This design was run with a modified .lib file in place of the original IHP SG13G2 PDK's. Gate delays, capacitances and power were changed (see the excerpt below), so these are not the results of the original IHP SG13G2. The PDK's .lef, .gds and wire RC files are unchanged.

==> src/rtl/sub_ctrl_pkg.sv <==
// sub_ctrl_pkg
//   Shared definitions for the subtractor arbitration controller:
//   FSM state encoding, requester ids, result width and a zero-detect
//   helper used when the result is captured.
package sub_ctrl_pkg;

  // Width of the shared Subtractor datapath; the controller only supports this.
  localparam int SUB_W = 8;
  // Result width: difference plus borrow in the MSB.
  localparam int RES_W = SUB_W + 1;

  typedef enum logic [1:0] {
    IDLE = 2'b00,
    EXEC = 2'b01,
    DONE = 2'b10
  } state_t;

  localparam logic ID_REQ0 = 1'b0;
  localparam logic ID_REQ1 = 1'b1;

  // Zero flag looks only at the difference bits, never at the borrow.
  function automatic logic is_zero(input logic [SUB_W-1:0] i_val);
    return (i_val == '0);
  endfunction

endpackage

==> src/rtl/Subtractor.sv <==
// Subtractor
//   8-bit unsigned subtractor shared by the arbitration controller.
//   Ports:
//     A - minuend
//     B - subtrahend
//     D - 9-bit two's-complement difference; D[8] is the borrow out of
//         the MSB stage (set when A < B unsigned)
module Subtractor (
  input  logic [7:0] A,
  input  logic [7:0] B,
  output logic [8:0] D
);

  // Zero-extending both operands makes bit 8 of the difference the borrow.
  assign D = {1'b0, A} - {1'b0, B};

endmodule

==> src/rtl/rr_arbiter_2.sv <==
// rr_arbiter_2
//   Two-way round-robin arbiter. The grant is combinational; a registered
//   preference bit remembers who should win the next tie.
//   Ports:
//     clk, rst       - clock and asynchronous active-high reset
//     i_en           - grants may be issued this cycle
//     i_req0/i_req1  - requests
//     o_gnt0/o_gnt1  - one-hot grant (both 0 when disabled or no request)
module rr_arbiter_2 (
  input  logic clk,
  input  logic rst,
  input  logic i_en,
  input  logic i_req0,
  input  logic i_req1,
  output logic o_gnt0,
  output logic o_gnt1
);

  // 0: req0 wins a tie, 1: req1 wins a tie.
  logic r_prefer1;

  always_comb begin
    o_gnt0 = 1'b0;
    o_gnt1 = 1'b0;
    if (i_en) begin
      if (i_req0 && i_req1) begin
        o_gnt0 = !r_prefer1;
        o_gnt1 = r_prefer1;
      end else begin
        o_gnt0 = i_req0;
        o_gnt1 = i_req1;
      end
    end
  end

  // Preference moves only on a real grant, to the requester that lost.
  always_ff @(posedge clk or posedge rst) begin
    if (rst) begin
      r_prefer1 <= 1'b0;
    end else if (o_gnt0) begin
      r_prefer1 <= 1'b1;
    end else if (o_gnt1) begin
      r_prefer1 <= 1'b0;
    end
  end

endmodule

==> src/rtl/sub_arbiter_ctrl.sv <==
// sub_arbiter_ctrl
//   Shares one Subtractor between two valid/ready requesters with
//   round-robin arbitration, holds the winner's operands for EXEC_CYCLES
//   cycles, then presents the registered 9-bit result (borrow in the MSB)
//   with owner id and zero flag, driving EN to the downstream tri-state
//   stage while the result is presented.
//
//   state | meaning
//   IDLE  | waiting for a request; grant issued combinationally
//   EXEC  | latched operands on the Subtractor, counting down
//   DONE  | result presented (res_valid/EN) until res_ready
//
//   Ports:
//     clk, rst                       - clock, async active-high reset
//     reqN_valid/reqN_a/reqN_b       - requester N operation (N = 0, 1)
//     reqN_ready                     - requester N accepted this cycle
//     res_valid/res_ready            - result handshake
//     res_data                       - a-b, bit WIDTH is borrow
//     res_id                         - requester owning res_data
//     res_zero                       - difference bits are all zero
//     EN                             - downstream tri-state enable
//     busy                           - controller not in IDLE
module sub_arbiter_ctrl
  import sub_ctrl_pkg::*;
#(
  parameter int WIDTH       = 8,
  parameter int EXEC_CYCLES = 1
) (
  input  logic             clk,
  input  logic             rst,
  input  logic             req0_valid,
  input  logic [WIDTH-1:0] req0_a,
  input  logic [WIDTH-1:0] req0_b,
  output logic             req0_ready,
  input  logic             req1_valid,
  input  logic [WIDTH-1:0] req1_a,
  input  logic [WIDTH-1:0] req1_b,
  output logic             req1_ready,
  output logic             res_valid,
  input  logic             res_ready,
  output logic [WIDTH:0]   res_data,
  output logic             res_id,
  output logic             res_zero,
  output logic             EN,
  output logic             busy
);

  localparam int CNT_W = (EXEC_CYCLES > 1) ? $clog2(EXEC_CYCLES) : 1;
  localparam logic [CNT_W-1:0] CNT_LOAD = CNT_W'(EXEC_CYCLES - 1);

  state_t             r_state;
  state_t             w_state_nxt;
  logic [CNT_W-1:0]   r_cnt;
  logic [CNT_W-1:0]   w_cnt_nxt;
  logic [WIDTH-1:0]   r_a;
  logic [WIDTH-1:0]   r_b;
  logic               r_owner;
  logic [RES_W-1:0]   r_res_data;
  logic               r_res_id;
  logic               r_res_zero;

  logic               w_arb_en;
  logic               w_gnt0;
  logic               w_gnt1;
  logic               w_accept;
  logic               w_capture;
  logic [RES_W-1:0]   w_diff;

  // Reset is folded into the enable so the readys read 0 while rst is high.
  assign w_arb_en = (r_state == IDLE) && !rst;

  rr_arbiter_2 u_arb (
    .clk    (clk),
    .rst    (rst),
    .i_en   (w_arb_en),
    .i_req0 (req0_valid),
    .i_req1 (req1_valid),
    .o_gnt0 (w_gnt0),
    .o_gnt1 (w_gnt1)
  );

  Subtractor u_sub (
    .A (r_a),
    .B (r_b),
    .D (w_diff)
  );

  always_comb begin
    w_state_nxt = r_state;
    w_cnt_nxt   = r_cnt;
    w_accept    = 1'b0;
    w_capture   = 1'b0;
    case (r_state)
      IDLE: begin
        if (w_gnt0 || w_gnt1) begin
          w_accept    = 1'b1;
          w_cnt_nxt   = CNT_LOAD;
          w_state_nxt = EXEC;
        end
      end
      EXEC: begin
        if (r_cnt == '0) begin
          w_capture   = 1'b1;
          w_state_nxt = DONE;
        end else begin
          w_cnt_nxt = r_cnt - CNT_W'(1);
        end
      end
      DONE: begin
        if (res_ready) begin
          w_state_nxt = IDLE;
        end
      end
      default: begin
        w_state_nxt = IDLE;
        w_cnt_nxt   = '0;
      end
    endcase
  end

  always_ff @(posedge clk or posedge rst) begin
    if (rst) begin
      r_state    <= IDLE;
      r_cnt      <= '0;
      r_a        <= '0;
      r_b        <= '0;
      r_owner    <= ID_REQ0;
      r_res_data <= '0;
      r_res_id   <= ID_REQ0;
      r_res_zero <= 1'b0;
    end else begin
      r_state <= w_state_nxt;
      r_cnt   <= w_cnt_nxt;
      if (w_accept) begin
        r_a     <= w_gnt1 ? req1_a : req0_a;
        r_b     <= w_gnt1 ? req1_b : req0_b;
        r_owner <= w_gnt1 ? ID_REQ1 : ID_REQ0;
      end
      if (w_capture) begin
        r_res_data <= w_diff;
        r_res_zero <= is_zero(w_diff[WIDTH-1:0]);
        r_res_id   <= r_owner;
      end
    end
  end

  assign req0_ready = w_gnt0;
  assign req1_ready = w_gnt1;
  assign res_valid  = (r_state == DONE);
  assign EN         = (r_state == DONE);
  assign busy       = (r_state != IDLE);
  assign res_data   = r_res_data;
  assign res_id     = r_res_id;
  assign res_zero   = r_res_zero;

endmodule

==> config.mk <==
export PLATFORM = ihp-sg13g2
export DESIGN_NAME = sub_arbiter_ctrl
export DESIGN_NICKNAME = d
export VERILOG_FILES = /design/src/rtl/sub_ctrl_pkg.sv /design/src/rtl/Subtractor.sv /design/src/rtl/rr_arbiter_2.sv /design/src/rtl/sub_arbiter_ctrl.sv
export SDC_FILE = /design/constraint.sdc
export NUM_CORES = 1
export LEC_CHECK = 0
export BUFFER_PORTS_ARGS = -buffer_cell sg13g2_buf_1
export CORE_ASPECT_RATIO = 0.8
export CORE_MARGIN = 17
export CORE_UTILIZATION = 30
export DETAILED_ROUTE_END_ITERATION = 8
export LIB_FILES = /design/modified/sg13g2_stdcell_typ_1p20V_25C.lib
export PLACE_DENSITY_LB_ADDON = 0.05
export SYNTH_ARGS = -nofsm -noshare
export SYNTH_HDL_FRONTEND = slang
export SYNTH_SLANG_ARGS = --single-unit
==> constraint.sdc <==
create_clock -name clk -period 1.9 [get_ports clk]
set_input_delay 0.285 -clock clk [delete_from_list [all_inputs] [get_ports clk]]
set_output_delay 0.285 -clock clk [all_outputs]
set_load 0.005 [all_outputs]
==> ihp-sg13g2_excerpts/config.mk <==
# Some lines of ihp-sg13g2/config.mk
# The design's config.mk overrides what is set with ?=.
export DONT_USE_CELLS += \
sg13g2_lgcp_1 \
sg13g2_sighold \
sg13g2_slgcp_1 \
sg13g2_dfrbp_2
export CORE_MARGIN ?= 17.5
export PLACE_DENSITY ?= 0.65
export MIN_ROUTING_LAYER    ?= Metal2
export MAX_ROUTING_LAYER    ?= Metal5
==> ihp-sg13g2_excerpts/tech.lef <==
# Some lines of ihp-sg13g2/lef/sg13g2_tech.lef
LAYER Metal2
  TYPE ROUTING ;
  DIRECTION VERTICAL ;
  PITCH 0.48 ;
  WIDTH 0.20 ;
END Metal2
LAYER Metal3
  TYPE ROUTING ;
  DIRECTION HORIZONTAL ;
  PITCH 0.42 ;
  WIDTH 0.20 ;
END Metal3
LAYER Metal4
  TYPE ROUTING ;
  DIRECTION VERTICAL ;
  PITCH 0.48 ;
  WIDTH 0.20 ;
END Metal4
LAYER Metal5
  TYPE ROUTING ;
  DIRECTION HORIZONTAL ;
  PITCH 0.42 ;
  WIDTH 0.20 ;
END Metal5
# Some lines of ihp-sg13g2/lef/sg13g2_stdcell.lef
SITE CoreSite
  CLASS CORE ;
  SIZE 0.48 BY 3.78 ;
END CoreSite
==> ihp-sg13g2_excerpts/setRC.tcl <==
# Some lines of ihp-sg13g2/setRC.tcl
# Resistance in kohm and capacitance in pF, per um of wire. Final timing uses extracted values instead.
set_layer_rc -layer Metal2 -resistance 2.53519E-03 -capacitance 1.69121E-04
set_layer_rc -layer Metal3 -resistance 1.54329E-03 -capacitance 1.82832E-04
set_layer_rc -layer Metal4 -resistance 6.31424E-04 -capacitance 1.66454E-04
set_layer_rc -layer Metal5 -resistance 6.84051E-04 -capacitance 8.57431E-05
set_wire_rc -signal -resistance 2.07259E-03 -capacitance 1.73072E-04
set_wire_rc -clock -resistance 2.48603E-03 -capacitance 1.44812E-04
==> ihp-sg13g2_excerpts/modified/cells.lib <==
/* modified .lib (not the original values) */
/* Excerpt of the modified library that the flow read. It holds, for a selection of cell families,
   the type with the most total area after synthesis of run 1. It also covers part of the worst
   setup path after synthesis of run 1. Delay tables are given for some arcs of that path, cut to
   the rows and columns near its slews and loads. Of an arc's conditions, only those that set its
   delay on the path are kept. The other tables are samples, cut to their first index points. Other
   cells, attributes and tables are omitted. */
/* /design/modified/sg13g2_stdcell_typ_1p20V_25C.lib (modified) */
library (sg13g2_stdcell_typ_1p20V_25C) {
  delay_model : table_lookup;
  capacitive_load_unit (1,pf);
  leakage_power_unit : "1pW";
  time_unit : "1ns";
  voltage_unit : "1V";
  nom_voltage : 1.2;
  power_lut_template (POWER_7x7ds1) {
    variable_1 : input_transition_time;
    variable_2 : total_output_net_capacitance;
  }
  lu_table_template (TIMING_DELAY_7x7ds1) {
    variable_1 : input_net_transition;
    variable_2 : total_output_net_capacitance;
  }
  power_lut_template (passive_POWER_7x1ds1) {
    variable_1 : input_transition_time;
  }
  cell (sg13g2_a21o_1) {
    area : 12.7008;
    cell_leakage_power : 164.628;
    pin (X) {
      direction : "output";
      function : "((A1*A2)+B1)";
    }
    pin (A1) {
      direction : "input";
      capacitance : 0.00279911;
    }
    pin (A2) {
      direction : "input";
      capacitance : 0.00289156;
    }
    pin (B1) {
      direction : "input";
      capacitance : 0.00271058;
    }
  }
  cell (sg13g2_a221oi_1) {
    area : 14.5152;
    pin (Y) {
      direction : "output";
      function : "!((A1*A2)+(B1*B2)+C1)";
      timing () {
        related_pin : "A2";
        timing_sense : negative_unate;
        timing_type : combinational;
        when : "(A1 * B1 * !B2 * !C1)";
        cell_rise (TIMING_DELAY_7x7ds1) {
          index_1 ("0.0186, 0.0966, 0.174");
          index_2 ("0.001, 0.0234");
          values ( \
            "0.106759, 0.286451", \
            "0.133999, 0.314823", \
            "0.152505, 0.3359" \
          );
        }
      }
    }
    pin (A1) {
      direction : "input";
      capacitance : 0.00305555;
    }
    pin (A2) {
      direction : "input";
      capacitance : 0.00309254;
    }
    pin (B1) {
      direction : "input";
      capacitance : 0.00301227;
    }
    pin (B2) {
      direction : "input";
      capacitance : 0.00311121;
    }
    pin (C1) {
      direction : "input";
      capacitance : 0.00294158;
    }
  }
  cell (sg13g2_and2_1) {
    area : 9.072;
    cell_leakage_power : 107.336;
    pin (X) {
      direction : "output";
      function : "(A*B)";
      timing () {
        related_pin : "A";
        timing_sense : positive_unate;
        timing_type : combinational;
        cell_rise (TIMING_DELAY_7x7ds1) {
          index_1 ("0.0186, 0.0966, 0.174");
          index_2 ("0.001, 0.0234, 0.039");
          values ( \
            "0.0755791, 0.153993, 0.203815", \
            "0.112275, 0.191799, 0.241534", \
            "0.136357, 0.216822, 0.266815" \
          );
        }
      }
    }
    pin (A) {
      direction : "input";
      capacitance : 0.0030765;
    }
    pin (B) {
      direction : "input";
      capacitance : 0.00306871;
    }
  }
  cell (sg13g2_buf_1) {
    area : 7.2576;
    cell_leakage_power : 67.2934;
    pin (X) {
      direction : "output";
      function : "A";
      timing () {
        related_pin : "A";
        timing_sense : positive_unate;
        timing_type : combinational;
        cell_rise (TIMING_DELAY_7x7ds1) {
          index_1 ("0.0186, 0.0966, 0.174");
          index_2 ("0.001, 0.0234, 0.039");
          values ( \
            "0.0506949, 0.117621, 0.162069", \
            "0.0846338, 0.152213, 0.196733", \
            "0.105864, 0.174195, 0.21863" \
          );
        }
      }
    }
    pin (A) {
      direction : "input";
      capacitance : 0.00262553;
    }
  }
  cell (sg13g2_dfrbpq_1) {
    area : 48.9888;
    cell_leakage_power : 347.151;
    pin (Q) {
      direction : "output";
      function : "IQ";
      timing () {
        related_pin : "CLK";
        timing_sense : non_unate;
        timing_type : rising_edge;
        cell_fall (TIMING_DELAY_7x7ds1) {
          index_1 ("0.0186, 0.0966, 0.174");
          index_2 ("0.001, 0.0234");
          values ( \
            "0.182056, 0.246759", \
            "0.226435, 0.291287", \
            "0.256269, 0.321086" \
          );
        }
      }
    }
    pin (CLK) {
      direction : "input";
      capacitance : 0.00318513;
      internal_power () {
        rise_power (passive_POWER_7x1ds1) {
          index_1 ("0.0186, 0.0966");
          values ( \
            "0.0112677, 0.0108737" \
          );
        }
      }
    }
    pin (D) {
      direction : "input";
      capacitance : 0.00163256;
    }
    pin (RESET_B) {
      direction : "input";
      capacitance : 0.00584966;
    }
    ff (IQ,IQN) {
      clear : "RESET_B'";
      clocked_on : "CLK";
      next_state : "D";
    }
  }
  cell (sg13g2_inv_1) {
    area : 5.4432;
    cell_leakage_power : 61.1131;
    pin (Y) {
      direction : "output";
      function : "!(A)";
      timing () {
        related_pin : "A";
        timing_sense : negative_unate;
        timing_type : combinational;
        cell_rise (TIMING_DELAY_7x7ds1) {
          index_1 ("0.0186, 0.0966");
          index_2 ("0.001, 0.0234");
          values ( \
            "0.0191252, 0.0789541", \
            "0.0370451, 0.118462" \
          );
        }
      }
    }
    pin (A) {
      direction : "input";
      capacitance : 0.00344094;
    }
  }
  cell (sg13g2_mux2_1) {
    area : 18.144;
    cell_leakage_power : 157.657;
    pin (X) {
      direction : "output";
      function : "(!S*A0)+(S*A1)";
      timing () {
        related_pin : "A0";
        timing_sense : positive_unate;
        timing_type : combinational;
        cell_rise (TIMING_DELAY_7x7ds1) {
          index_1 ("0.0186, 0.0966");
          index_2 ("0.001, 0.0234, 0.039");
          values ( \
            "0.0730967, 0.138437, 0.179507", \
            "0.105955, 0.171603, 0.212762" \
          );
        }
      }
      internal_power () {
        related_pin : "S";
        rise_power (POWER_7x7ds1) {
          index_1 ("0.0186, 0.0966, 0.174");
          index_2 ("0.001, 0.0234, 0.039");
          values ( \
            "0.0143413, 0.0149426, 0.0149861", \
            "0.014197, 0.0147678, 0.0148601", \
            "0.0141477, 0.0146067, 0.014704" \
          );
        }
      }
    }
    pin (A0) {
      direction : "input";
      capacitance : 0.00322544;
    }
    pin (A1) {
      direction : "input";
      capacitance : 0.00334615;
    }
    pin (S) {
      direction : "input";
      capacitance : 0.00585836;
    }
  }
  cell (sg13g2_nand2_1) {
    area : 7.2576;
    cell_leakage_power : 53.6221;
    pin (Y) {
      direction : "output";
      function : "!(A*B)";
    }
    pin (A) {
      direction : "input";
      capacitance : 0.00268391;
    }
    pin (B) {
      direction : "input";
      capacitance : 0.00276965;
    }
  }
  cell (sg13g2_nand2b_2) {
    area : 14.5152;
    pin (Y) {
      direction : "output";
      function : "!(!A_N*B)";
      timing () {
        related_pin : "A_N";
        timing_sense : positive_unate;
        timing_type : combinational;
        cell_fall (TIMING_DELAY_7x7ds1) {
          index_1 ("0.0186, 0.0966, 0.174");
          index_2 ("0.001, 0.0468");
          values ( \
            "0.104425, 0.233409", \
            "0.15176, 0.281022", \
            "0.184188, 0.315042" \
          );
        }
      }
    }
    pin (A_N) {
      direction : "input";
      capacitance : 0.0020457;
    }
    pin (B) {
      direction : "input";
      capacitance : 0.00522256;
    }
  }
  cell (sg13g2_nor2_1) {
    area : 7.2576;
    cell_leakage_power : 67.168;
    pin (Y) {
      direction : "output";
      function : "!(A+B)";
      timing () {
        related_pin : "B";
        timing_sense : negative_unate;
        timing_type : combinational;
        cell_fall (TIMING_DELAY_7x7ds1) {
          index_1 ("0.174, 0.3294, 0.6408");
          index_2 ("0.001, 0.0234, 0.039");
          values ( \
            "0.0518164, 0.146449, 0.188279", \
            "0.0654257, 0.195281, 0.249191", \
            "0.0829575, 0.266746, 0.340172" \
          );
        }
      }
      internal_power () {
        related_pin : "B";
        rise_power (POWER_7x7ds1) {
          index_1 ("0.0186, 0.0966, 0.174");
          index_2 ("0.001, 0.0234");
          values ( \
            "0.00229732, 0.00272701", \
            "0.00221153, 0.00246651", \
            "0.00237001, 0.00244376" \
          );
        }
      }
    }
    pin (A) {
      direction : "input";
      capacitance : 0.00291905;
    }
    pin (B) {
      direction : "input";
      capacitance : 0.0028023;
    }
  }
  cell (sg13g2_o21ai_1) {
    area : 9.072;
    cell_leakage_power : 92.4472;
    pin (Y) {
      direction : "output";
      function : "!((A1+A2)*B1)";
      timing () {
        related_pin : "A1";
        timing_sense : negative_unate;
        timing_type : combinational;
        cell_rise (TIMING_DELAY_7x7ds1) {
          index_1 ("0.0186, 0.0966");
          index_2 ("0.001, 0.0234, 0.039");
          values ( \
            "0.0775361, 0.259407, 0.383941", \
            "0.110604, 0.296997, 0.42186" \
          );
        }
      }
    }
    pin (A1) {
      direction : "input";
      capacitance : 0.003911;
    }
    pin (A2) {
      direction : "input";
      capacitance : 0.0038751;
    }
    pin (B1) {
      direction : "input";
      capacitance : 0.00372317;
    }
  }
  cell (sg13g2_or4_1) {
    area : 14.5152;
    cell_leakage_power : 136.52;
    pin (X) {
      direction : "output";
      function : "(A+B+C+D)";
      timing () {
        related_pin : "A";
        timing_sense : positive_unate;
        timing_type : combinational;
        cell_rise (TIMING_DELAY_7x7ds1) {
          index_1 ("0.0186, 0.0966, 0.174");
          index_2 ("0.001, 0.0234, 0.039");
          values ( \
            "0.082411, 0.167373, 0.221279", \
            "0.134969, 0.219744, 0.273668", \
            "0.171287, 0.257569, 0.311296" \
          );
        }
      }
    }
    pin (A) {
      direction : "input";
      capacitance : 0.00271724;
    }
    pin (B) {
      direction : "input";
      capacitance : 0.00262201;
    }
    pin (C) {
      direction : "input";
      capacitance : 0.00258761;
    }
    pin (D) {
      direction : "input";
      capacitance : 0.0025014;
    }
  }
  cell (sg13g2_xnor2_1) {
    area : 14.5152;
    cell_leakage_power : 243.459;
    pin (Y) {
      direction : "output";
      function : "!(A^B)";
      timing () {
        related_pin : "B";
        timing_sense : non_unate;
        timing_type : combinational;
        cell_rise (TIMING_DELAY_7x7ds1) {
          index_1 ("0.0186, 0.0966, 0.174");
          index_2 ("0.001, 0.0234");
          values ( \
            "0.0692958, 0.264909", \
            "0.110895, 0.317848", \
            "0.136985, 0.368231" \
          );
        }
      }
    }
    pin (A) {
      direction : "input";
      capacitance : 0.00663371;
    }
    pin (B) {
      direction : "input";
      capacitance : 0.00600421;
    }
  }
}
(results with the modified .lib)
[Word-level counts from Yosys, hierarchy flattened]
Cells that the tools add are included.
Operators by class
  bitwise operators: 1
  equality and inequality tests: 5
  reduce and logical (&&, ||, !) cells: 11
  $add $sub $neg: 2
  mux-type cells: 20
Operators with widths (count)
  8-bit 2-to-1 mux: 2
  1-bit 2-to-1 mux: 13
  8-bit by 8-bit subtractor with 9-bit output: 1
  8-bit zero test: 1
  2-bit 2-to-1 mux: 3
  2-bit case mux with 3 select lines: 1
  2-bit by 1-bit inequality test with 1-bit output (second input constant): 2
  2-bit nonzero test: 2
  1-bit case mux with 3 select lines: 1
  3-bit AND reduction: 1
  2-bit by 1-bit == test with 1-bit output (second input constant): 1
  2-bit == test (second input constant): 1
  1-bit logical AND: 2
  1-bit zero test: 2
  2-bit zero test: 1
  2-bit inequality test (second input constant): 1
  2-bit AND reduction: 1
  1-bit logical OR: 1
  1-bit inverter: 1
  1-bit subtractor (second input constant): 1
Word-level totals
  logic and storage cells: 48
  input bits: 37
  register bits after elaboration: 32
  output and inout port bits: 16

[Longest topological paths before layout]
Gate-level depths: netlist of run 1.
  word-level depth: 6
  mapped depth: 8
  depth with buffers taken out: 7

[By module]
Synthesis of run 1 repeated with hierarchy kept, for this count alone.
Unflattened totals
  cells, all modules: 187
  area, all modules: 3507.2 sq um
By module, submodules not included
  sub_arbiter_ctrl: times used 1, cells each 96, area each 2527.5 sq um, sequential area each 1469.7 sq um
  Subtractor: times used 1, cells each 82, area each 863.6 sq um, sequential area each 0.0 sq um
  rr_arbiter_2: times used 1, cells each 9, area each 116.1 sq um, sequential area each 49.0 sq um

[Least setup slack after synthesis of run 1]
Ideal clock, no wire load.
  kind: reg-to-reg
  start point: register r_a[0]
  end point: register r_res_zero, in the netlist res_zero
  data required time: 1.763 ns
  cell stages (with the launch flop): 8
  data arrival time: 1.233 ns
  path slack: 0.530 ns
  setup time: 0.137 ns
  path buffers: 0
  clock period less this slack: 1.370 ns
  path through: dfrbpq_1 nand2b_2 a221oi_1 nor2_1 xnor2_1 nand4_1 a221oi_1 a21o_1
On the way
  word-level cells in the longest chain between the ends: 2
Ends and longest elaborated chain
  start: declaration: line sub_arbiter_ctrl.sv:55  | logic [WIDTH-1:0] r_a;
  start signal: assignment: line sub_arbiter_ctrl.sv:135  | r_a <= w_gnt1 ? req1_a : req0_a;
  8-bit by 8-bit subtractor with 9-bit output: line Subtractor.sv:15  | assign D = {1'b0, A} - {1'b0, B};
  8-bit zero test: line sub_ctrl_pkg.sv:23  | return (i_val == '0);
  end signal: assignment: line sub_arbiter_ctrl.sv:141  | r_res_zero <= is_zero(w_diff[WIDTH-1:0]);
  end: declaration: line sub_arbiter_ctrl.sv:60  | logic r_res_zero;
No other way between the ends.
A chain may end at the register's enable or synchronous reset.

[Worst setup path in the final report of run 1]
  start point: register r_a[0]
  end point: register r_res_data[6], in the netlist res_data[6]
On the way
  word-level cells in the longest chain between the ends: 1
Ends and longest elaborated chain
  8-bit by 8-bit subtractor with 9-bit output: line Subtractor.sv:15
  end signal: assignment: line sub_arbiter_ctrl.sv:140  | r_res_data <= w_diff;
  end: declaration: line sub_arbiter_ctrl.sv:58  | logic [RES_W-1:0] r_res_data;
No other way between the ends.

[The excerpt's cells in the synthesized netlist of run 1]
Instances and area
  dfrbpq_1: count 31, area of all instances 1518.7 sq um
  mux2_1: count 21, area of all instances 381.0 sq um
  nor2_1: count 30, area of all instances 217.7 sq um
  o21ai_1: count 18, area of all instances 163.3 sq um
  nand2_1: count 21, area of all instances 152.4 sq um
  a21o_1: count 8, area of all instances 101.6 sq um
  a221oi_1: count 6, area of all instances 87.1 sq um
  xnor2_1: count 6, area of all instances 87.1 sq um
  nand2b_2: count 4, area of all instances 58.1 sq um
  buf_1: count 7, area of all instances 50.8 sq um
  inv_1: count 9, area of all instances 49.0 sq um
  and2_1: count 2, area of all instances 18.1 sq um
  or4_1: count 1, area of all instances 14.5 sq um
  other types (14): count 47, area of all instances 462.6 sq um
  total: count 211, area of all instances 3362.0 sq um

[Cell delays on the worst setup path before layout of run 1]
Ideal clock, no wire load.
Launch
  kind: reg-to-reg
  clock arrival at the launching flip-flop: 0.0000 ns
Arc by arc
  dfrbpq_1: arc CLK->Q, edges rise->fall, slew at the input 0.0000 ns, load 0.0119 pF, arc delay 0.2030 ns
  nand2b_2: arc A_N->Y, edges fall->fall, slew at the input 0.0540 ns, load 0.0124 pF, arc delay 0.1581 ns
  a221oi_1: arc B1->Y, edges fall->rise, slew at the input 0.0739 ns, load 0.0139 pF, arc delay 0.2079 ns
  nor2_1: arc B->Y, edges rise->fall, slew at the input 0.2165 ns, load 0.0060 pF, arc delay 0.0787 ns
  xnor2_1: arc B->Y, edges fall->rise, slew at the input 0.0572 ns, load 0.0089 pF, arc delay 0.1610 ns
  nand4_1: arc B->Y, edges rise->fall, slew at the input 0.1620 ns, load 0.0030 pF, arc delay 0.1617 ns
  a221oi_1: arc A2->Y, edges fall->rise, slew at the input 0.1146 ns, load 0.0029 pF, arc delay 0.1540 ns
  a21o_1: arc A2->X, edges rise->rise, slew at the input 0.0980 ns, load 0.0016 pF, arc delay 0.1083 ns
End of the path
  data arrival time: 1.2327 ns
  data required time: 1.7627 ns
  path slack: 0.5300 ns

(results with the modified .lib)
==> impl_metrics.json, run 1 <==
{
  "hp-class": "in2reg",
  "r2r_slack_ns": 0.30,
  "grt_max_degree": 9,
  "fin_skew_ns": 0.004590,
  "ir_drop_uv": 11590,
  "p_clk_frac": 0.111,
  "worst_slew_pin_slew_ns": 0.3229,
  "ys.flop_type": "dfrbpq_1",
  "place.gp.congestion": 0.5038,
  "drv_fanout": 0,
  "yosys-top-cells-area": "dfrbpq_1 45%, mux2_1 11%, nor2_1 6.5%, o21ai_1 4.9%, nand2_1 4.5%",
  "grt_usage": 0.05176,
  "htreeDepth": 3,
  "path_class": "reg2reg",
  "min_to": "r_b[6]",
  "via_per_inst": 5.688,
  "p_switching_mw": 1.047,
  "syn-cell-area_mm2": 0.003362,
  "yosys.area_share.xor_xnor": 0.03886,
  "clock-root-buffer": "buf_4",
  "ant_nets": 0,
  "synthDominantCellAreaShare": 0.4517,
  "slew_headroom": 0.8712,
  "row_count": 24,
  "crit_path_end_kind": "flip-flop",
  "worstPathRequired_ns": 1.98,
  "multi_input_comb_area_mm2": 0.001720,
  "synth_nets": 248,
  "register_area_mm2": 0.001519,
  "netlist_instances": 211,
  "power.total_mw": 3.411,
  "cts_hold_buf": 0,
  "grt-ovfl-total": 0,
  "p_int_mw": 2.364,
  "max_cap_viol_count": 0,
  "area_growth_pct": 17.00,
  "drt_drc_violations_left": 0,
  "min_delay_path_depth": 3,
  "drt_first_pass_iters": 4,
  "grt_pass1_vias": 1760,
  "wl_per_cell_um": 24.34,
  "min-delay-start": "req1_b[6]",
  "n_tap_cell": 0,
  "worstSetupStartpointType": "flip-flop",
  "cts_tree": "built",
  "worst_r2r_path_depth": 7,
  "antenna_cells": 0,
  "period_minus_slack_ns": 1.603,
  "leakage_nw": 326.6,
  "clk_latency_ns": 0.24,
  "fp.coreArea_mm2": 0.01071,
  "fin_crit_sh": 0.8438,
  "ys_types": 27,
  "r2r-end": "res_data[6]",
  "crit_fanout": 5,
  "hold_viol_final": 0,
  "clk_pin_slew_ns": 0.04,
  "vias": 1604,
  "grt_setup_unrepaired": "false",
  "numCtsBuffers": 9,
  "port_buffers": 52,
  "synth_warnings": 1,
  "die_h_um": 128.7,
  "yosys.area.top_type": "dfrbpq_1",
  "start_util": 0.3139,
  "cts_buffer_depth": 2,
  "ioPinCount": 53,
  "muxShareOfSynthArea": 0.1133,
  "fp.dieW_um": 152.4,
  "synth_seq_cells": 31,
  "nets": 320,
  "fillCellCount": 730,
  "drt_iter0_markers": 61,
  "clock-sinks": 31,
  "sw_frac_of_total": 0.3068,
  "pwr_density_cell_mw_per_mm2": 867.0,
  "dieArea_mm2": 0.01961,
  "seqPwrFrac": 0.435,
  "fin_area_mm2": 0.003934,
  "place_area_mm2": 0.003798,
  "synth_compound_area_frac": 0.1349,
  "worstPathArrival_ns": 1.69,
  "hpwl_mm": 5.629,
  "tns_ns": 0,
  "post_cts_resize_count": 0,
  "p_comb_frac": 0.454,
  "drive_gt1_frac": 0.05674,
  "status": "complete, no violations",
  "synth_comb_area_leader": "simple AND/OR/NAND/NOR gates",
  "antenna_found_initial": 0,
  "clock.fmax_ghz": 0.6238,
  "fin_cells": 282,
  "slew_viol_final": 0,
  "setup_viol": 0,
  "grt_pass1_wl_mm": 10.94,
  "synth-simple-area-share": 0.2245,
  "cts_setup_buffers": 0,
  "synth_seq_area_share": 0.4517,
  "avgSynthCellArea_um2": 15.93,
  "drt-total-wl_mm": 6.863,
  "reg2reg_from": "r_a[0]",
  "worstSetupStartpoint": "r_a[0]",
  "placed_cells": 272
}
## kinds of logic after synthesis
kind of cell	after synthesis
AO/OA/AOI/OAI	43
XOR/XNOR	9
buffers and inverters	18
flip-flops	31
multiplexers	21
AND/OR/NAND/NOR	89
## through the flow
stage	hold WS (ns)	worst slack, ns	utilization
floorplan	0.3174	0.5300	-
global placement	0.3306	0.3496	0.3545
detailed placement	0.3356	0.3345	0.3545
CTS	0.2123	0.3133	0.3672
global route	0.2040	0.1540	0.3672
finish	0.2316	0.2968	0.3672
## critical path, stage by stage (launching register included)
cell and delay (ns):
dfrbpq_1 0.24, nand2b_2 0.15, a221oi_1 0.13, o21ai_1 0.18, nand3_1 0.34, a221oi_1 0.25
a21oi_1 0.07, o21ai_1 0.10
## cell type report
cell class	count	area share
Clock buffer	9	0.03321
Clock inverter	1	0.001384
Inverter	9	0.01245
Multi-Input combinational cell	162	0.4373
Sequential cell	31	0.3861
Timing Repair Buffer	70	0.1296
## cell usage in the layout (no fill, tap or decap), drive strengths merged
cell type	Yosys	routed
buf	9	79
dfrbpq	31	31
nor2	30	30
nand2	22	22
mux2	21	21
o21ai	18	18
nand2b	13	13
inv	9	10
a21oi	10	10
nor3	8	8
a21o	8	8
xnor2	6	6
a221oi	6	6
nand3	4	4
nor2b	4	4
xor2	3	3
and2	2	2
nand4	2	2
or2	1	1
and3	1	1
a22oi	1	1
nand3b	1	1
or4	1	1
## worst max-delay path by stage
stage             endpoint  slack [ns]  cells after the start
2_1_floorplan     res_zero        0.53                      7
3_3_place_gp   res_data[6]        0.35                      7
3_5_place_dp   res_data[6]        0.33                      7
4_1_cts        res_data[6]        0.31                      7
5_1_grt        res_data[6]        0.15                      7
6_report       res_data[6]        0.30                      7
## power by group through the flow
stage	clock (mW)	sequential (mW)	combinational (mW)
5_1_grt	0.427	1.52	1.72
2_1_floorplan	0	1.47	1.24
3_3_place_gp	0	1.50	1.58
4_1_cts	0.397	1.49	1.56
6_report	0.379	1.48	1.55
3_5_place_dp	0	1.50	1.55
## per-layer routing
layer | GRT usage | up-vias | part of all wire | routed length, um
Metal1 | - | 895 | - | -
Metal2 | 0.1256 | 702 | 0.51 | 3520
Metal3 | 0.08691 | 7 | 0.48 | 3299
Metal4 | 0 | 0 | 0.0064 | 44
Metal5 | 0 | - | 0 | 0
## registers in the layout, summed over array words and instances (netlist names)
register         count
r_b                  8
res_id               1
res_data             9
res_zero             1
r_owner              1
r_a                  8
r_state              2
u_arb.r_prefer1      1
## cell usage after synthesis (all sizes together), types with 2 or more instances
master and number:
xor2 3, nor3 8, buf 9, nand2 22, nand4 2, inv 9
mux2 21, a221oi 6, and2 2, xnor2 6, a21o 8, nor2b 4
a21oi 10, nor2 30, o21ai 18, dfrbpq 31, nand3 4, nand2b 13
No activity file was read; power rests on OpenSTA's default activity.
==> run 2, diff against run 1 <==
- ABC_AREA: unset -> 1
- clock period: 1.9 -> 1.5 ns (I/O delays scaled with it)
(results with the modified .lib)
==> run 2 against run 1 <==
First-iteration DRC count up 49%. Via count is 13% lower. Fmax rose by 20%. Final cell count decreased by 5.7%. Synthesized area is 11% lower. Global-route usage fell by 0.077 points. Count of clock-buffer cells in the layout unchanged. Sequential share of layout area grew 3.8 points. Routed wire length fell by 11%. Final area shrank 8.9%. Worst hold slack got worse by 0.068 ns. Largest cell class is now registers. Highest routed layer unchanged.
==> impl_metrics.json, run 2 <==
{
  "status": "complete, no violations",
  "die_h_um": 123.6,
  "n_tap_cell": 0,
  "antenna_found_initial": 0,
  "min_delay_path_depth": 3,
  "cts_buffer_depth": 2,
  "metal2_usage": 0.1047,
  "grt_pass1_vias": 1615,
  "critPathMostFrequentCell": "nor2b_2",
  "nets": 304,
  "critPathMaxStageDelay_ns": 0.25,
  "grt_pass1_wl_mm": 10.01,
  "yosys.area.top_type": "dfrbpq_1",
  "muxShareOfSynthArea": 0.03016,
  "path_class": "reg2reg",
  "fp.coreArea_mm2": 0.009682,
  "grt_setup_unrepaired": "false",
  "drt_first_pass_iters": 4,
  "worstPathRequired_ns": 1.60,
  "reg2reg_from": "r_a[0]",
  "via_per_inst": 5.222,
  "clock-root-buffer": "buf_4",
  "leakage_nw": 298.8,
  "min_to": "r_a[2]",
  "slew_headroom": 0.8960,
  "ioPinCount": 53,
  "ir_drop_uv": 9447,
  "netlist_instances": 196,
  "drt-total-wl_mm": 6.100,
  "vias": 1389,
  "holdWs_ns": 0.1635,
  "drv_fanout": 0,
  "numCtsBuffers": 9,
  "syn-cell-area_mm2": 0.003008,
  "slew_viol_final": 0,
  "worstPathArrival_ns": 1.44,
  "fp.dieW_um": 146.0,
  "synth_compound_area_frac": 0.09889,
  "worst_r2r_path_depth": 16,
  "synth_seq_cells": 31,
  "hold_viol_final": 0,
  "fin_area_mm2": 0.003583,
  "busiest_layer": "Metal2",
  "largest_reg_flops": 9,
  "grt.metal3_usage": 0.09919,
  "avgSynthCellArea_um2": 15.35,
  "worst_slew_pin_slew_ns": 0.2607,
  "max_cap_viol_count": 0,
  "pwr_density_cell_mw_per_mm2": 1070,
  "slowest_stage": "dfrbpq_1",
  "synth_seq_area_share": 0.5048,
  "layout_commonest_cell": "buf_1",
  "place.gp.congestion": 0.5262,
  "synth_comb_area_leader": "simple AND/OR/NAND/NOR gates",
  "min-delay-start": "req1_a[2]",
  "grt-ovfl-total": 0,
  "hp-class": "in2reg",
  "gr-usage-metal4": 0,
  "start_util": 0.3107,
  "clk_latency_ns": 0.23,
  "clock.fmax_ghz": 0.7491,
  "wl_per_cell_um": 22.93,
  "yosys-top-cells-area": "dfrbpq_1 50%, nor2_1 9.9%, nor2b_2 5.5%, a21oi_1 4.5%, inv_1 4.2%",
  "antenna_cells": 0,
  "crit_path_end_kind": "flip-flop",
  "yosysMostFrequentCell": "nor2_1",
  "clock-sinks": 31,
  "final_cell_mix": "63 x buf_1, 41 x nor2_1, 31 x dfrbpq_1",
  "port_buffers": 52,
  "ys_top_cells_by_count": "41 x nor2_1, 31 x dfrbpq_1, 23 x inv_1, 15 x a21oi_1, 13 x nor2b_2",
  "worstPathCellList": "inv_4, nand2_2, a21oi_2, nor2b_2, nor2b_2, nor2b_2, nor2b_2, nor2b_2, nor2b_2, nor2b_2, nor2b_2, nor2b_2, nor3_1, nor2_2, a21oi_2, inv_1",
  "ys_types": 22,
  "fillCellCount": 644,
  "fin_crit_sh": 0.8899,
  "setup_viol": 0,
  "fin_util": 0.3701,
  "synth-simple-area-share": 0.2654,
  "worstSetupStartpointType": "flip-flop",
  "yosys.area_share.xor_xnor": 0.03860,
  "crit_fanout": 3,
  "fin_skew_ns": 0.004224,
  "clk_pin_slew_ns": 0.04,
  "synthDominantCellAreaShare": 0.5048,
  "ant_nets": 0,
  "drt_iter0_markers": 91,
  "cts_tree": "built",
  "synth_nets": 233,
  "r2r-end": "res_zero",
  "drive_gt1_frac": 0.1391,
  "period_minus_slack_ns": 1.335,
  "ys.flop_type": "dfrbpq_1",
  "grt_usage": 0.05099,
  "grt_max_degree": 9,
  "drt_drc_violations_left": 0,
  "row_count": 23,
  "r2r_slack_ns": 0.17,
  "place_area_mm2": 0.003444,
  "hpwl_mm": 5.041,
  "htreeDepth": 3,
  "area_growth_pct": 19.12,
  "synth_warnings": 1,
  "dieArea_mm2": 0.01803,
  "tns_ns": 0
}
[run 2: kinds of logic after synthesis]
group | count (synthesis)
xor gates and xnor gates | 8
AOI/OAI and AO/OA | 30
DFF | 31
muxes | 5
buffers and inverters | 31
and+or+nand+nor | 91
[run 2: cell type report]
| cell class | count | area [um^2] | share of cell area |
|---|---|---|---|
| inverter | 26 | 150.6 | 0.04203 |
| clock buffer | 9 | 130.6 | 0.03646 |
| clock inverter | 1 | 5.443 | 0.001519 |
| sequential | 31 | 1519 | 0.4238 |
| multi-input combinational | 134 | 1303 | 0.3635 |
| timing repair buffer | 65 | 475.4 | 0.1327 |
[run 2: report_power, final]
| group | switching [mW] | internal (mW) |
|---|---|---|
| registers | 0.164 | 1.69 |
| logic | 0.708 | 0.798 |
| clock network | 0.212 | 0.265 |
[run 2: worst max path at each step]
stage | slack, ns | to | depth (start not counted) | from
floorplan | 0.31 | res_zero | 15 | r_b[2]
global placement | 0.15 | res_zero | 12 | r_a[3]
detailed placement | 0.17 | res_zero | 17 | r_a[0]
CTS | 0.09 | req0_ready | 7 | r_state[0]
global route | 0.02 | res_zero | 16 | r_b[0]
finish | 0.17 | res_zero | 16 | r_a[0]
[run 2: through the flow]
step / power, mW / cells / worst slack (ns)
final: 3.835 / 266 / 0.1651
after global routing: 4.134 / 266 / 0.01750
after CTS: 3.886 / 266 / 0.09374
after detailed placement: 3.407 / 256 / 0.1722
after global placement: 3.410 / 256 / 0.1488
after floorplan: 3.012 / 196 / 0.3097
[run 2: worst max-delay path, delay by kind of cell, from the launching register on]
kind	cells	cell delay, ns
DFF	1	0.25
and+or+nand+nor	12	0.74
buffers and inverters	2	0.06
AOI/OAI and AO/OA	2	0.16
[run 2: layer usage]
metal   wire length [um]  up-vias
Metal1                 -      786
Metal2              2667      598
Metal3              3418        5
Metal4                13        0
Metal5                 0        -
[run 2: what timing repair did]
item                       in CTS  in global routing
setup buffers                   0                  0
gates resized for setup         0                  2
hold buffers                    0                  0
setup endpoints to repair       0                  2
==> run 3, diff against run 2 <==
- ABC_AREA: 1 -> unset
- CTS_CLUSTER_SIZE: unset -> 4
(results with the modified .lib)
==> run 3 against run 2 <==
The run now ends with negative setup slack unresolved. Final cell count up 17%. Fmax down 13%. Sequential cell count is the same. Sequential power is essentially flat. Via count grew 20%. Count of clock-buffer cells in the layout unchanged. Power up 20%. Clock power is 0.8% higher. Worst hold slack worse by 0.0022 ns.
==> impl_metrics.json, run 3 (same netlist as run 1, synthesis figures left out) <==
{
  "status": "complete, but fails checks",
  "violations": "negative setup slack",
  "area_growth_pct": 24.39,
  "cts_tree": "built",
  "clock-root-buffer": "buf_4",
  "numCtsBuffers": 9,
  "htreeDepth": 3,
  "drt_first_pass_iters": 4,
  "placed_cells": 295,
  "drive_gt1_frac": 0.08387,
  "period_minus_slack_ns": 1.534,
  "fp.coreArea_mm2": 0.01071,
  "fin_crit_sh": 1.023,
  "fin_cells": 310,
  "grt-ovfl-total": 0,
  "r2r-end": "res_data[7]",
  "antenna_cells": 0,
  "crit_path_end_kind": "flip-flop",
  "hpwl_mm": 5.931,
  "layout_commonest_cell": "buf_1",
  "antenna_found_initial": 0,
  "worstPathArrival_ns": 1.62,
  "clk_pin_slew_ns": 0.04,
  "setup_viol": 3,
  "final_cell_mix": "91 x buf_1, 30 x nor2_1, 29 x dfrbpq_1",
  "power.total_mw": 4.589,
  "nets": 348,
  "crit_fanout": 5,
  "drt-total-wl_mm": 7.220,
  "holdWs_ns": 0.1613,
  "leakage_nw": 320.1,
  "dieArea_mm2": 0.01961,
  "worstSetupStartpointType": "flip-flop",
  "reg2reg_from": "r_a[1]",
  "clock-sinks": 31,
  "ir_drop_uv": 9204,
  "crit_end": "res_data[7]",
  "layout_setup_ws_ns": -0.03383,
  "clk_latency_ns": 0.24,
  "slew_viol_final": 0,
  "wl_per_cell_um": 23.29,
  "dr_wl_metal3_mm": 3.473,
  "drv_fanout": 0,
  "drt_iter0_markers": 60,
  "r2r_slack_ns": -0.03,
  "ant_nets": 0,
  "hp-class": "in2reg",
  "grt_usage": 0.05331,
  "cts_buffer_depth": 2,
  "clock.fmax_ghz": 0.6520,
  "grt_pass1_vias": 1858,
  "slew_headroom": 0.8836,
  "grt_max_degree": 9,
  "place.gp.congestion": 0.5076,
  "fp.dieW_um": 152.4,
  "fin_skew_ns": 0.004916,
  "pwr_density_cell_mw_per_mm2": 1097,
  "largest_reg_flops": 9,
  "worst_r2r_path_depth": 8,
  "die_h_um": 128.7,
  "grt_setup_unrepaired": "true",
  "max_cap_viol_count": 0,
  "start_util": 0.3139,
  "row_count": 24,
  "path_class": "reg2reg",
  "worstSetupStartpoint": "r_a[1]",
  "worstPathRequired_ns": 1.59,
  "drt_drc_violations_left": 0,
  "vias": 1671,
  "n_tap_cell": 0,
  "hold_viol_final": 0,
  "worst_slew_pin_slew_ns": 0.2919,
  "ioPinCount": 53,
  "wl_metal2_mm": 3.719,
  "grt_pass1_wl_mm": 11.15,
  "metal4WireLength_um": 27,
  "via_per_inst": 5.390,
  "port_buffers": 52
}
-- run 3: critical path, cell delays in order, from the launching register on --
cell and delay, ns:
dfrbpq_1 0.22, nand2b_2 0.12, a221oi_1 0.11, o21ai_1 0.19, nand3_1 0.32, buf_1 0.14
mux2_1 0.13, a21oi_2 0.05, o21ai_1 0.09
-- run 3: layout make-up --
type                            count  area, um^2
Multi-Input combinational cell    162        1731
Fill cell                         705        6530
Timing Repair Buffer               98       743.9
Clock inverter                      1       5.443
Clock buffer                        9       130.6
Inverter                            9       48.99
Sequential cell                    31        1522
-- run 3: repair_timing --
item | CTS | global route
pin swaps | 5 | 5
resized for setup | 0 | 5
hold buffers | 0 | 0
setup endpoints to repair | 3 | 8
setup buffers | 1 | 4
-- run 3: where the power goes --
part	internal, mW	switching (mW)	total [mW]
clock network	0.265	0.216	0.481
registers	1.68	0.143	1.83
logic	1.22	1.06	2.28
total	3.17	1.42	4.59
-- run 3: worst min-delay path by stage --
| stage | from | to | slack, ns | depth (start not counted) |
|---|---|---|---|---|
| floorplan | res_data[8] | res_data[8] | 0.32 | 2 |
| global placement | res_data[8] | res_data[8] | 0.33 | 2 |
| detailed placement | res_data[8] | res_data[8] | 0.33 | 2 |
| CTS | req1_b[1] | r_b[1] | 0.15 | 3 |
| global route | req1_b[1] | r_b[1] | 0.14 | 3 |
| finish | req1_b[1] | r_b[1] | 0.16 | 3 |
-- run 3: through the flow --
| stage | TNS [ns] | setup slack (ns) | cell area (um^2) | util |
|---|---|---|---|---|
| after global placement | 0 | 0.02675 | 3993 | 0.3728 |
| after global routing | -0.7205 | -0.1597 | 4182 | 0.3904 |
| after CTS | -0.007049 | -0.007049 | 4137 | 0.3862 |
| after detailed placement | -0.01984 | -0.01252 | 3993 | 0.3728 |
| final | -0.06017 | -0.03383 | 4182 | 0.3904 |
| after floorplan | 0 | 0.1300 | 3362 | - |
-- run 3: per-layer routing --
metal | GRT usage | vias up | share of wire
Metal1 | - | 948 | -
Metal2 | 0.1293 | 715 | 0.52
Metal3 | 0.08955 | 8 | 0.48
Metal4 | 0 | 0 | 0.0037
Metal5 | 0 | - | 0
